File: src/rtl/mem_bus_arbiter.sv
// mem_bus_arbiter
// Shares the single main-memory port among NUM_CORES private caches.
// Round-robin arbitration with one transaction in flight at a time. Every
// granted access is broadcast on the snoop bus for one cycle and then issued
// to main memory. This block is the only snoop-bus driver in the system.
//
// Ports
//   clk, rst                 clock, synchronous active-high reset
//   req_valid/we/addr/wdata  per-core request (core i addr at [i*ADDR_W +: ADDR_W],
//                            wdata at [i*8 +: 8])
//   req_ready                per-core one-cycle accept pulse
//   resp_valid               per-core one-cycle completion pulse
//   resp_data, resp_err      shared response byte / timeout flag, qualified by resp_valid
//   snoop_valid/core/cmd/addr  snoop broadcast (cmd 0 read, 1 RFO)
//   mem_valid/we/addr/wdata  request to main memory, held until done or timeout
//   mem_rdata, mem_done      memory read byte and one-cycle completion pulse
//
// All outputs are registered: the next output values are computed together
// with the next state, so each output reflects the state it is registered into.

module mem_bus_arbiter #(
   parameter int NUM_CORES = 4,
   parameter int ADDR_W    = 11,
   parameter int TIMEOUT   = 64
) (
   input  logic                        clk,
   input  logic                        rst,
   input  logic [NUM_CORES-1:0]        req_valid,
   input  logic [NUM_CORES-1:0]        req_we,
   input  logic [NUM_CORES*ADDR_W-1:0] req_addr,
   input  logic [NUM_CORES*8-1:0]      req_wdata,
   output logic [NUM_CORES-1:0]        req_ready,
   output logic [NUM_CORES-1:0]        resp_valid,
   output logic [7:0]                  resp_data,
   output logic                        resp_err,
   output logic                        snoop_valid,
   output logic [1:0]                  snoop_core,
   output logic                        snoop_cmd,
   output logic [ADDR_W-1:0]           snoop_addr,
   output logic                        mem_valid,
   output logic                        mem_we,
   output logic [ADDR_W-1:0]           mem_addr,
   output logic [7:0]                  mem_wdata,
   input  logic [7:0]                  mem_rdata,
   input  logic                        mem_done
);

   localparam int CNT_W = (TIMEOUT > 1) ? $clog2(TIMEOUT) : 1;

   typedef enum logic [1:0] {
      IDLE  = 2'd0,
      SNOOP = 2'd1,
      MEM   = 2'd2,
      RESP  = 2'd3
   } state_t;

   state_t              state_q, state_d;
   logic [1:0]          grant_q, grant_d;
   logic                we_q, we_d;
   logic [ADDR_W-1:0]   addr_q, addr_d;
   logic [7:0]          wdata_q, wdata_d;
   logic [7:0]          rdata_q, rdata_d;
   logic                err_q, err_d;
   logic [CNT_W-1:0]    cnt_q, cnt_d;
   logic [1:0]          rr_ptr_q, rr_ptr_d;

   logic [NUM_CORES-1:0] req_ready_d, resp_valid_d;
   logic [7:0]           resp_data_d;
   logic                 resp_err_d;
   logic                 snoop_valid_d, snoop_cmd_d;
   logic [1:0]           snoop_core_d;
   logic [ADDR_W-1:0]    snoop_addr_d;
   logic                 mem_valid_d, mem_we_d;
   logic [ADDR_W-1:0]    mem_addr_d;
   logic [7:0]           mem_wdata_d;

   logic [ADDR_W-1:0]    addr_arr  [NUM_CORES];
   logic [7:0]           wdata_arr [NUM_CORES];

   logic                 win_found;
   logic [1:0]           win_idx;
   logic [2:0]           search_sum;

   // Unpack the flat per-core buses so the winner can be selected by index.
   always_comb begin
      for (int c = 0; c < NUM_CORES; c++) begin
         addr_arr[c]  = req_addr[c*ADDR_W +: ADDR_W];
         wdata_arr[c] = req_wdata[c*8 +: 8];
      end
   end

   // Round-robin search: first valid requester at or after rr_ptr, wrapping.
   // rr_ptr and the offset are both below NUM_CORES, so one conditional
   // subtraction is enough to wrap the sum.
   always_comb begin
      win_found  = 1'b0;
      win_idx    = rr_ptr_q;
      search_sum = 3'd0;
      for (int i = 0; i < NUM_CORES; i++) begin
         search_sum = {1'b0, rr_ptr_q} + 3'(i);
         if (search_sum >= 3'(NUM_CORES)) begin
            search_sum = search_sum - 3'(NUM_CORES);
         end
         if (!win_found && req_valid[search_sum[1:0]]) begin
            win_found = 1'b1;
            win_idx   = search_sum[1:0];
         end
      end
   end

   // Next-state logic and the next value of every registered output.
   // Outputs default to zero so each one is only high in its own state.
   always_comb begin
      state_d  = state_q;
      grant_d  = grant_q;
      we_d     = we_q;
      addr_d   = addr_q;
      wdata_d  = wdata_q;
      rdata_d  = rdata_q;
      err_d    = err_q;
      cnt_d    = cnt_q;
      rr_ptr_d = rr_ptr_q;

      req_ready_d   = '0;
      resp_valid_d  = '0;
      resp_data_d   = 8'd0;
      resp_err_d    = 1'b0;
      snoop_valid_d = 1'b0;
      snoop_core_d  = 2'd0;
      snoop_cmd_d   = 1'b0;
      snoop_addr_d  = '0;
      mem_valid_d   = 1'b0;
      mem_we_d      = 1'b0;
      mem_addr_d    = '0;
      mem_wdata_d   = 8'd0;

      case (state_q)
         IDLE: begin
            if (win_found) begin
               grant_d              = win_idx;
               we_d                 = req_we[win_idx];
               addr_d               = addr_arr[win_idx];
               wdata_d              = wdata_arr[win_idx];
               rdata_d              = 8'd0;
               cnt_d                = '0;
               state_d              = SNOOP;
               req_ready_d[win_idx] = 1'b1;
               snoop_valid_d        = 1'b1;
               snoop_core_d         = win_idx;
               snoop_cmd_d          = req_we[win_idx];
               snoop_addr_d         = addr_arr[win_idx];
            end
         end

         SNOOP: begin
            state_d     = MEM;
            cnt_d       = '0;
            mem_valid_d = 1'b1;
            mem_we_d    = we_q;
            mem_addr_d  = addr_q;
            mem_wdata_d = wdata_q;
         end

         MEM: begin
            // A completion in the same cycle as the timeout takes priority.
            if (mem_done) begin
               rdata_d               = we_q ? 8'd0 : mem_rdata;
               state_d               = RESP;
               resp_valid_d[grant_q] = 1'b1;
               resp_data_d           = we_q ? 8'd0 : mem_rdata;
               resp_err_d            = 1'b0;
            end else if (cnt_q == CNT_W'(TIMEOUT - 1)) begin
               err_d                 = 1'b1;
               state_d               = RESP;
               resp_valid_d[grant_q] = 1'b1;
               resp_data_d           = rdata_q;
               resp_err_d            = 1'b1;
            end else begin
               cnt_d       = cnt_q + 1'b1;
               mem_valid_d = 1'b1;
               mem_we_d    = we_q;
               mem_addr_d  = addr_q;
               mem_wdata_d = wdata_q;
            end
         end

         RESP: begin
            rr_ptr_d = (grant_q == 2'(NUM_CORES - 1)) ? 2'd0 : grant_q + 2'd1;
            err_d    = 1'b0;
            cnt_d    = '0;
            state_d  = IDLE;
         end

         default: begin
            state_d = IDLE;
         end
      endcase
   end

   // State, transaction context and output registers. Reset abandons any
   // transaction in flight without issuing a response.
   always_ff @(posedge clk) begin
      if (rst) begin
         state_q     <= IDLE;
         grant_q     <= 2'd0;
         we_q        <= 1'b0;
         addr_q      <= '0;
         wdata_q     <= 8'd0;
         rdata_q     <= 8'd0;
         err_q       <= 1'b0;
         cnt_q       <= '0;
         rr_ptr_q    <= 2'd0;
         req_ready   <= '0;
         resp_valid  <= '0;
         resp_data   <= 8'd0;
         resp_err    <= 1'b0;
         snoop_valid <= 1'b0;
         snoop_core  <= 2'd0;
         snoop_cmd   <= 1'b0;
         snoop_addr  <= '0;
         mem_valid   <= 1'b0;
         mem_we      <= 1'b0;
         mem_addr    <= '0;
         mem_wdata   <= 8'd0;
      end else begin
         state_q     <= state_d;
         grant_q     <= grant_d;
         we_q        <= we_d;
         addr_q      <= addr_d;
         wdata_q     <= wdata_d;
         rdata_q     <= rdata_d;
         err_q       <= err_d;
         cnt_q       <= cnt_d;
         rr_ptr_q    <= rr_ptr_d;
         req_ready   <= req_ready_d;
         resp_valid  <= resp_valid_d;
         resp_data   <= resp_data_d;
         resp_err    <= resp_err_d;
         snoop_valid <= snoop_valid_d;
         snoop_core  <= snoop_core_d;
         snoop_cmd   <= snoop_cmd_d;
         snoop_addr  <= snoop_addr_d;
         mem_valid   <= mem_valid_d;
         mem_we      <= mem_we_d;
         mem_addr    <= mem_addr_d;
         mem_wdata   <= mem_wdata_d;
      end
   end

endmodule

File: config.mk
export PLATFORM = asap7
export DESIGN_NAME = mem_bus_arbiter
export DESIGN_NICKNAME = d
export VERILOG_FILES = /design/src/rtl/mem_bus_arbiter.sv
export SDC_FILE = /design/constraint.sdc
export NUM_CORES = 1
export LEC_CHECK = 0
export BUFFER_PORTS_ARGS = -buffer_cell BUFx2_ASAP7_75t_R
export CAP_MARGIN = 10
export CORE_UTILIZATION = 40
export CORNER = BC
export DETAILED_ROUTE_END_ITERATION = 7
export GPL_TIMING_DRIVEN = 0
export PLACE_DENSITY_LB_ADDON = 0.15
export SYNTH_ARGS = -nofsm -noshare
export SYNTH_HDL_FRONTEND = slang
export SYNTH_SLANG_ARGS = --single-unit
File: constraint.sdc
# times in ps, capacitances in fF
create_clock -name clk -period 200 [get_ports clk]
set_input_delay 0 -clock clk [delete_from_list [all_inputs] [get_ports clk]]
set_output_delay 0 -clock clk [all_outputs]
set_load 2 [all_outputs]
==> results of run 1 <==
-- area by class of cell --
type                    count  area (um2)
plain buffers              27       2.624
clock inverters             6      0.8456
multi-input cells         247       26.90
inverters                 100       4.461
clock buffers              10       1.356
well taps                  88       2.566
repair buffers            371       27.40
flip-flops and latches     93       27.16
fillers                   720       51.03
-- cell families (layout without fill, tap and decap cells) --
family | after synthesis | after routing | synth area share
buffers and inverters | 127 | 514 | 0.1083
flip-flops | 93 | 93 | 0.4538
AO/OA/AOI/OAI | 144 | 145 | 0.2810
XOR/XNOR | 1 | 1 | 0.002684
AND/OR/NAND/NOR | 101 | 101 | 0.1542
-- worst max-delay path by stage --
stage               slack, ps                     start                      end  depth (start not counted)
CTS                       0.3  rr_ptr_q[1]$_SDFFE_PP0P_   addr_q[1]$_SDFFE_PP0P_                          7
global placement          -26  rr_ptr_q[1]$_SDFFE_PP0P_   addr_q[6]$_SDFFE_PP0P_                          7
global route               -6  rr_ptr_q[1]$_SDFFE_PP0P_  wdata_q[5]$_SDFFE_PP0P_                          7
detailed placement        -26  rr_ptr_q[1]$_SDFFE_PP0P_   addr_q[6]$_SDFFE_PP0P_                          7
finish                     -3  rr_ptr_q[1]$_SDFFE_PP0P_  wdata_q[5]$_SDFFE_PP0P_                          7
floorplan                  -8  rr_ptr_q[1]$_SDFFE_PP0P_   addr_q[6]$_SDFFE_PP0P_                          7
-- sequential cells by signal (all words and copies together) (netlist names) --
| name | flops |
|---|---|
| addr_q | 11 |
| cnt_q | 6 |
| grant_q | 2 |
| mem_addr | 11 |
| mem_valid | 1 |
| mem_wdata | 8 |
| mem_we | 1 |
| rdata_q | 8 |
| req_ready | 4 |
| resp_data | 8 |
| resp_err | 1 |
| resp_valid | 4 |
| rr_ptr_q | 2 |
| snoop_addr | 11 |
| snoop_cmd | 1 |
| snoop_core | 2 |
| snoop_valid | 1 |
| state_q | 2 |
| wdata_q | 8 |
| we_q | 1 |
-- what timing repair did --
item                                    4_1_cts  5_1_grt
pin swaps                                     3        1
gates cloned                                  4        0
endpoints found under the setup margin       55       45
hold endpoints to repair                     60       30
setup buffers                                10        3
hold buffers                                147       63
gates resized for setup                      22       13
-- through the flow --
stage                     cell area [um2]  setup TNS [ps]  setup WS [ps]  hold slack, ps
final                               93.31          -11.99         -3.379           1.620
after global routing                93.31          -67.38         -5.774         -0.9732
after CTS                           88.00               0         0.3426          -15.44
after detailed placement            73.31          -759.9         -25.84           17.25
after global placement              73.31          -767.8         -25.94           16.96
after floorplan                     60.17          -148.6         -7.640           4.384
-- worst max-delay path, stage by stage, from the launching register on --
cell	delay (ps)
DFFHQNx2	48
INVx3	8
AO32x1	27
AO221x2	38
BUFx6f	19
AND2x2	16
AO21x1	17
AO222x2	27
-- layer usage --
| metal | part of all wire | vias up | routed length (um) | track usage |
|---|---|---|---|---|
| M7 | 0 | - | 0 | 0 |
| M6 | 0 | 0 | 0 | 0 |
| M5 | 0.062 | 0 | 103 | 0.04079 |
| M4 | 0.11 | 106 | 182 | 0.03689 |
| M3 | 0.47 | 376 | 775 | 0.1814 |
| M2 | 0.36 | 2904 | 587 | 0.1950 |
| M1 | - | 2311 | - | - |
-- synthesized netlist by cell type, drive strengths merged --
| master | n | area (um2) |
|---|---|---|
| INV | 100 | 4.432 |
| DFFHQN | 93 | 27.12 |
| AO22 | 44 | 5.949 |
| OA21 | 37 | 3.776 |
| AO21 | 36 | 3.324 |
| NOR2 | 35 | 3.062 |
| BUF | 27 | 2.041 |
| AND2 | 26 | 2.333 |
| AND3 | 18 | 1.575 |
| AO222 | 8 | 1.400 |
| OR3 | 7 | 0.6124 |
| AOI21 | 6 | 0.6998 |
| NAND2 | 6 | 0.5249 |
| AO32 | 4 | 0.4666 |
| OA211 | 4 | 0.4666 |
| OR4 | 3 | 0.3062 |
| OAI21 | 2 | 0.2333 |
| OR2 | 2 | 0.1750 |
| OR5 | 2 | 0.2333 |
| AND4 | 1 | 0.1021 |
| AO221 | 1 | 0.1604 |
| AOI211 | 1 | 0.1750 |
| AOI22 | 1 | 0.1458 |
| NAND3 | 1 | 0.2916 |
| XOR2 | 1 | 0.1604 |
-- power by group through the flow --
stage	sequential [mW]	clock [mW]	combinational, mW
after CTS	0.846	0.481	0.547
after global placement	0.875	0	0.450
after floorplan	0.871	0	0.341
after global routing	0.850	0.504	0.614
after detailed placement	0.875	0	0.454
final	0.845	0.475	0.590
==> results.sh, run 1 <==
export IMPL_status="complete, but fails checks"
export IMPL_violations="negative setup slack"
export IMPL_grt_pass1_vias=5228
export IMPL_reg2reg_depth=7
export IMPL_place_congestion=0.5628
export IMPL_area_growth_pct=56.14
export IMPL_numCtsBuffers=9
export IMPL_clockPowerShare=0.249
export IMPL_reg2reg_from="rr_ptr_q[1]$_SDFFE_PP0P_"
export IMPL_synth_seq_cells=93
export IMPL_start_kind="flop"
export IMPL_clkTransAtPathRegs_ps=23
export IMPL_worstPathMaxFanout=8
export IMPL_crit_path_end_kind="flop"
export IMPL_num_rows=44
export IMPL_yosys_cell_types_count=31
export IMPL_rsz0062_at_grt="true"
export IMPL_dp_final_hpwl_mm=1.059
export IMPL_hp_class="input pin to flop"
export IMPL_dp_cells=699
export IMPL_cts_sinks=93
export IMPL_core_area_um2=144.3
export IMPL_die_width_um=14.22
export IMPL_combPwrFrac=0.309
export IMPL_slew_headroom=0.8253
export IMPL_finalCriticalPeriod_ps=203.4
export IMPL_routedWlPerCell_um=1.751
export IMPL_hold_start="req_addr[25]"
export IMPL_fin_util=0.6465
export IMPL_p_leak_nw=57.19
export IMPL_syn_nets=561
export IMPL_fmax_mhz=4917
export IMPL_layout_common_cells="BUFx2, INVx1, DFFHQNx1"
export IMPL_drt_iter0_drc=78
export IMPL_finalSetupViolCount=9
export IMPL_grt_pass1_wl_mm=2.358
export IMPL_holdPathStages=5
export IMPL_htree_levels=3
export IMPL_num_vias=5697
export IMPL_ir_worst_vdd_mv=5.714
export IMPL_tritoncts="built"
export IMPL_die_h_um=14.22
export IMPL_swShare=0.3014
export IMPL_hold_viol_final=0
export IMPL_worst_ep_arrival_time_ps=253
export IMPL_regToRegSetupSlack_ps=-3
export IMPL_crit_required_ps=250
export IMPL_layout_commonest_cell="BUFx2"
export IMPL_route_detailed_drc=0
export IMPL_syn_inst=466
export IMPL_fin_skew_ps=3.708
export IMPL_drt_pass1_iterations=4
export IMPL_min_delay_worst_endpoint="snoop_addr[3]$_SDFF_PP0_"
export IMPL_ios=148
export IMPL_syn_area_um2=59.76
export IMPL_crit_type="flop to flop"
export IMPL_cts_root_buf="BUFx4"
export IMPL_drive_gt1_frac=0.6194
export IMPL_avgSynthCellArea_um2=0.1282
export IMPL_grt_max_degree=18
export IMPL_die_area_um2=202.3
export IMPL_initial_core_util=0.4140
export IMPL_routed_wl_mm=1.649
export IMPL_finalNetCount=944
export IMPL_final_setup_worst_slack_ps=-3.379
export IMPL_drv_slew=0
export IMPL_ys_warn_count=1
export IMPL_n_antenna_cell=0
export IMPL_clock_latency_ps=51
export IMPL_final_cell_count_no_fill=942
export IMPL_maxCapViolCount=0
export IMPL_seqPwrFrac=0.443
export IMPL_p_int_mw=1.334
export IMPL_vias_per_cell=6.048
export IMPL_port_buffers=145
export IMPL_overflow=0
export IMPL_totalPowerFinal_mw=1.910
export IMPL_timing_rr_end="wdata_q[5]$_SDFFE_PP0P_"
export IMPL_synth_seq_area_share=0.4538
export IMPL_grt_usage=0.09279
export IMPL_final_period_utilization=1.017
export IMPL_drtAntennaViolNets=0
export IMPL_power_density_mw_per_mm2=20470
export IMPL_tightest_slew_ps=55.90
export IMPL_p_switching_mw=0.5756
export IMPL_clockBufferDepth=2
Power figures use the tool's default switching activity.
==> inputs of run 2 (changes only) <==
--- a/config.mk
+++ b/config.mk
@@ -15,3 +15,4 @@
 export SYNTH_ARGS = -nofsm -noshare
 export SYNTH_HDL_FRONTEND = slang
 export SYNTH_SLANG_ARGS = --single-unit
+export TNS_END_PERCENT = 5
==> results.sh, run 2 (synthesized netlist as in run 1, its figures left out) <==
export IMPL_n_antenna_cell=0
export IMPL_overflow=0
export IMPL_grt_max_degree=16
export IMPL_rsz0062_at_grt="true"
export IMPL_drv_slew=0
export IMPL_clock_latency_ps=49
export IMPL_p_int_mw=1.304
export IMPL_status="complete, but fails checks"
export IMPL_place_ws_ps=-27.03
export IMPL_totalPowerFinal_mw=1.835
export IMPL_fmax_mhz=4905
export IMPL_drive_gt1_frac=0.5896
export IMPL_finalSetupViolCount=16
export IMPL_numCtsBuffers=9
export IMPL_clockPowerShare=0.246
export IMPL_port_buffers=145
export IMPL_tightest_slew_ps=55.79
export IMPL_routed_wl_mm=1.519
export IMPL_crit_path_end_kind="flop"
export IMPL_grt_pass1_wl_mm=2.295
export IMPL_finalCriticalPeriod_ps=203.9
export IMPL_seqPwrFrac=0.461
export IMPL_die_width_um=14.22
export IMPL_die_area_um2=202.3
export IMPL_path_cells="INVx2 -> AO32x1 -> AO221x2 -> BUFx4f -> AND2x2 -> AO21x1 -> AO222x2"
export IMPL_worst_ep_arrival_time_ps=251
export IMPL_cts_root_buf="BUFx4"
export IMPL_htree_levels=3
export IMPL_maxCapViolCount=0
export IMPL_layout_commonest_cell="BUFx2"
export IMPL_crit_buf_inv=2
export IMPL_multi_input_area_um2=26.19
export IMPL_p_switching_mw=0.5315
export IMPL_fin_skew_ps=3.431
export IMPL_grt_usage=0.08920
export IMPL_place_congestion=0.5478
export IMPL_grt_pass1_vias=5096
export IMPL_slew_headroom=0.8256
export IMPL_tritoncts="built"
export IMPL_hold_viol_final=0
export IMPL_regArea_um2=27.13
export IMPL_top_layer="M5"
export IMPL_crit_required_ps=247
export IMPL_critPathTopFamily="compound AO/OA/AOI/OAI gates"
export IMPL_clockBufferDepth=2
export IMPL_slowest_delay_ps=44
export IMPL_hp_class="input pin to flop"
export IMPL_crit_type="flop to flop"
export IMPL_finalNetCount=894
export IMPL_wl_m2_um=579
export IMPL_cts_sinks=93
export IMPL_drtAntennaViolNets=0
export IMPL_area_growth_pct=47.48
export IMPL_dp_final_hpwl_mm=1.045
export IMPL_initial_core_util=0.4140
export IMPL_ir_worst_vdd_mv=5.146
export IMPL_core_area_um2=144.3
export IMPL_final_setup_worst_slack_ps=-3.868
export IMPL_worstPathMaxFanout=10
export IMPL_m3_length_um=699
export IMPL_clkTransAtPathRegs_ps=20
export IMPL_combPwrFrac=0.294
export IMPL_crit_path_top_delay_cell="DFFHQNx1"
export IMPL_routedWlPerCell_um=1.703
export IMPL_wl_m4_um=156
export IMPL_power_density_mw_per_mm2=20820
export IMPL_start_kind="flop"
export IMPL_nFillCells=734
export IMPL_num_vias=5310
export IMPL_drt_pass1_iterations=3
export IMPL_layout_common_cells="BUFx2, INVx1, DFFHQNx1"
export IMPL_violations="negative setup slack"
export IMPL_vias_per_cell=5.953
export IMPL_route_detailed_drc=0
export IMPL_p_leak_nw=52.79
export IMPL_swShare=0.2896
export IMPL_reg_largest_list="addr_q x11, mem_addr x11, snoop_addr x11"
export IMPL_ios=148
export IMPL_die_h_um=14.22
export IMPL_final_period_utilization=1.019
export IMPL_num_rows=44
export IMPL_drt_iter0_drc=93
run 2: changes by cell type in the layout (fill, tap and decap cells not counted), moves of 2 or more:
cell,before,now
BUFx4f,4,2
DFFHQNx1,90,92
AND2x4,9,1
AO22x1,30,32
AND2x2,17,25
INVx6,3,1
BUFx2,369,335
BUFx3,17,10
DFFHQNx2,3,1
BUFx6f,8,4
AO22x2,14,12
run 2: final timing paths:
| kind | slack [ps] | cells after the start | from | endpoint |
|---|---|---|---|---|
| worst max-delay path | -4 | 7 | rr_ptr_q[1]$_SDFFE_PP0P_ | wdata_q[0]$_SDFFE_PP0P_ |
| worst min-delay path | 1 | 5 | req_addr[19] | snoop_addr[8]$_SDFF_PP0_ |
| worst max register to register | -4 | 7 | rr_ptr_q[1]$_SDFFE_PP0P_ | wdata_q[0]$_SDFFE_PP0P_ |
| worst min register to register | 34 | 1 | wdata_q[4]$_SDFFE_PP0P_ | mem_wdata[4]$_SDFF_PP0_ |
run 2: cell type report:
class                           instances  area share
Multi-Input combinational cell        246      0.2971
Inverter                              100     0.05045
Timing Repair Buffer                  322      0.2670
Clock buffer                           12     0.01754
Tap cell                               88     0.02911
Sequential cell                        93      0.3079
Clock inverter                          4    0.003805
Buffer                                 27     0.02713
run 2: per-stage QoR:
stage	hold slack [ps]	instances	utilization	instance area [um2]	setup TNS [ps]
3_5_place_dp	17.33	699	0.5056	72.97	-760.8
4_1_cts	-11.86	865	0.5956	85.96	-11.93
3_3_place_gp	17.03	699	0.5056	72.97	-755.8
5_1_grt	0.2252	892	0.6106	88.14	-130.7
6_report	1.183	892	0.6106	88.14	-31.16
2_1_floorplan	4.384	466	-	59.84	-143.9
run 2: what timing repair did:
item	CTS	global route
setup endpoints to repair	55	40
resized for setup	7	7
hold endpoints to repair	60	15
setup buffers	4	0
cloned	0	0
pin swaps	0	1
hold buffers	146	27
run 2: routing by layer:
metal  track usage  vias to the layer above
M2          0.2010                     2695
M4         0.02827                       83
M1               -                     2207
M7               0                        -
M5         0.03472                        0
M6               0                        0
M3          0.1720                      325
run 2: worst register-to-register path: stages, from the launching register on:
cell	delay [ps]
DFFHQNx1	44
INVx2	11
AO32x1	25
AO221x2	36
BUFx4f	22
AND2x2	20
AO21x1	17
AO222x2	28
run 2: power groups by stage:
stage	clock network, mW	registers, mW	logic (mW)
after floorplan	0	0.871	0.336
after global placement	0	0.874	0.445
after detailed placement	0	0.875	0.446
after CTS	0.456	0.846	0.521
after global routing	0.475	0.849	0.564
final	0.451	0.845	0.539
==> inputs of run 3 (changes only) <==
--- a/config.mk
+++ b/config.mk
@@ -7,7 +7,9 @@
 export LEC_CHECK = 0
 export BUFFER_PORTS_ARGS = -buffer_cell BUFx2_ASAP7_75t_R
 export CAP_MARGIN = 10
-export CORE_UTILIZATION = 40
+export CELL_PAD_IN_SITES_DETAIL_PLACEMENT = 1
+export CELL_PAD_IN_SITES_GLOBAL_PLACEMENT = 1
+export CORE_UTILIZATION = 36
 export CORNER = BC
 export DETAILED_ROUTE_END_ITERATION = 7
 export GPL_TIMING_DRIVEN = 0
==> results.sh, run 3 (synthesized netlist as in run 1, its figures left out) <==
export IMPL_finalNetCount=890
export IMPL_num_vias=5387
export IMPL_violations="negative setup slack"
export IMPL_vias_per_cell=6.026
export IMPL_p_leak_nw=52.78
export IMPL_slowest_delay_ps=47
export IMPL_ir_worst_vdd_mv=4.688
export IMPL_numCtsBuffers=9
export IMPL_final_period_utilization=1.025
export IMPL_worst_ep_arrival_time_ps=252
export IMPL_initial_core_util=0.3664
export IMPL_die_area_um2=221.5
export IMPL_path_cells="INVx3 -> AO32x1 -> AO221x2 -> BUFx6f -> AND2x2 -> AO21x1 -> AO222x2"
export IMPL_die_h_um=14.88
export IMPL_grt_pass1_wl_mm=2.609
export IMPL_grt_max_degree=15
export IMPL_ios=148
export IMPL_tns_ps=-27.51
export IMPL_final_setup_worst_slack_ps=-5.040
export IMPL_start_kind="flop"
export IMPL_tritoncts="built"
export IMPL_multi_input_area_um2=26.26
export IMPL_slew_headroom=0.8222
export IMPL_num_rows=47
export IMPL_finalSetupViolCount=10
export IMPL_power_density_mw_per_mm2=20580
export IMPL_tightest_slew_ps=56.89
export IMPL_cts_root_buf="BUFx4"
export IMPL_hp_class="input pin to flop"
export IMPL_fmax_mhz=4877
export IMPL_port_buffers=145
export IMPL_die_width_um=14.88
export IMPL_drtAntennaViolNets=0
export IMPL_status="complete, but fails checks"
export IMPL_top_layer="M5"
export IMPL_core_area_um2=163.1
export IMPL_crit_buf_inv=2
export IMPL_routed_wl_mm=1.704
export IMPL_finalCriticalPeriod_ps=205.0
export IMPL_m3_length_um=820
export IMPL_wl_m2_um=678
export IMPL_regArea_um2=27.15
export IMPL_critPathTopFamily="compound AO/OA/AOI/OAI gates"
export IMPL_grt_pass1_vias=5404
export IMPL_layout_commonest_cell="BUFx2"
export IMPL_crit_path_top_delay_cell="DFFHQNx2"
export IMPL_htree_levels=3
export IMPL_reg_largest_list="addr_q x11, mem_addr x11, snoop_addr x11"
export IMPL_crit_path_end_kind="flop"
export IMPL_rsz0062_at_grt="true"
export IMPL_clkTransAtPathRegs_ps=20
export IMPL_drt_pass1_iterations=3
export IMPL_final_cell_count_no_fill=894
export IMPL_fin_area_um2=88.06
export IMPL_routedWlPerCell_um=1.906
export IMPL_clock_latency_ps=49
export IMPL_crit_type="flop to flop"
export IMPL_nFillCells=1247
export IMPL_area_growth_pct=47.35
export IMPL_place_ws_ps=-32.56
export IMPL_wl_m4_um=110
export IMPL_drive_gt1_frac=0.5900
export IMPL_place_congestion=0.5476
export IMPL_clockBufferDepth=2
export IMPL_fin_skew_ps=3.456
export IMPL_drv_slew=0
export IMPL_post_dp_cell_area_um2=73.15
export IMPL_dp_final_hpwl_mm=1.128
export IMPL_worstPathMaxFanout=10
export IMPL_dp_cells=705
export IMPL_route_detailed_drc=0
export IMPL_drt_iter0_drc=75
export IMPL_grt_usage=0.09164
export IMPL_maxCapViolCount=0
export IMPL_crit_required_ps=247
export IMPL_overflow=0
export IMPL_layout_common_cells="BUFx2, INVx1, DFFHQNx1"
export IMPL_n_antenna_cell=0
export IMPL_cts_sinks=93
export IMPL_hold_viol_final=0
[run 3: changes by cell type in the layout (fill, tap and decap cells not counted), sizes merged]
cell  delta
BUF      -2
INV      -2
[run 3: power by group]
part,switching [mW],internal [mW]
sequential,0.0394,0.808
clock,0.233,0.185
combinational,0.253,0.294
total,0.525,1.29
[run 3: worst paths after layout]
path,slack [ps],start,cells past startpoint,end
worst min-delay path,2,req_addr[18],5,snoop_addr[7]$_SDFF_PP0_
worst min register to register,34,addr_q[10]$_SDFFE_PP0P_,1,mem_addr[10]$_SDFF_PP0_
worst max-delay path,-5,rr_ptr_q[1]$_SDFFE_PP0P_,7,wdata_q[6]$_SDFFE_PP0P_
worst max register to register,-5,rr_ptr_q[1]$_SDFFE_PP0P_,7,wdata_q[6]$_SDFFE_PP0P_
[run 3: layer usage]
metal,global-route usage,vias up
M1,-,2199
M2,0.1924,2828
M3,0.1848,283
M4,0.02750,77
M5,0.04219,0
M6,0,0
M7,0,-
[run 3: per-stage QoR]
stage	util	hold slack [ps]	power, mW
global route	0.5400	0.01927	1.866
finish	0.5400	2.129	1.812
CTS	0.5308	-9.344	1.805
global placement	0.4485	17.17	1.323
detailed placement	0.4485	17.24	1.326
floorplan	-	4.384	1.206
[run 3: what timing repair did]
item	in CTS	in global routing
pin swaps	2	1
endpoints found under the hold margin	60	11
setup buffers	8	0
resized for setup	14	6
hold buffers	147	18
endpoints found under the setup margin	57	45
[run 3: cell type report]
class                           count  share of cell area
Tap cell                           94             0.03113
Clock inverter                      2            0.001987
Clock buffer                       14             0.01738
Multi-Input combinational cell    246              0.2982
Buffer                             27             0.02781
Sequential cell                    93              0.3083
Timing Repair Buffer              318              0.2646
Inverter                          100             0.05066
[run 3: tightest hold or removal path: stages]
cell and delay, ps:
BUFx2 11, OA21x2 11, AO22x1 14, AO22x2 15, BUFx2 13
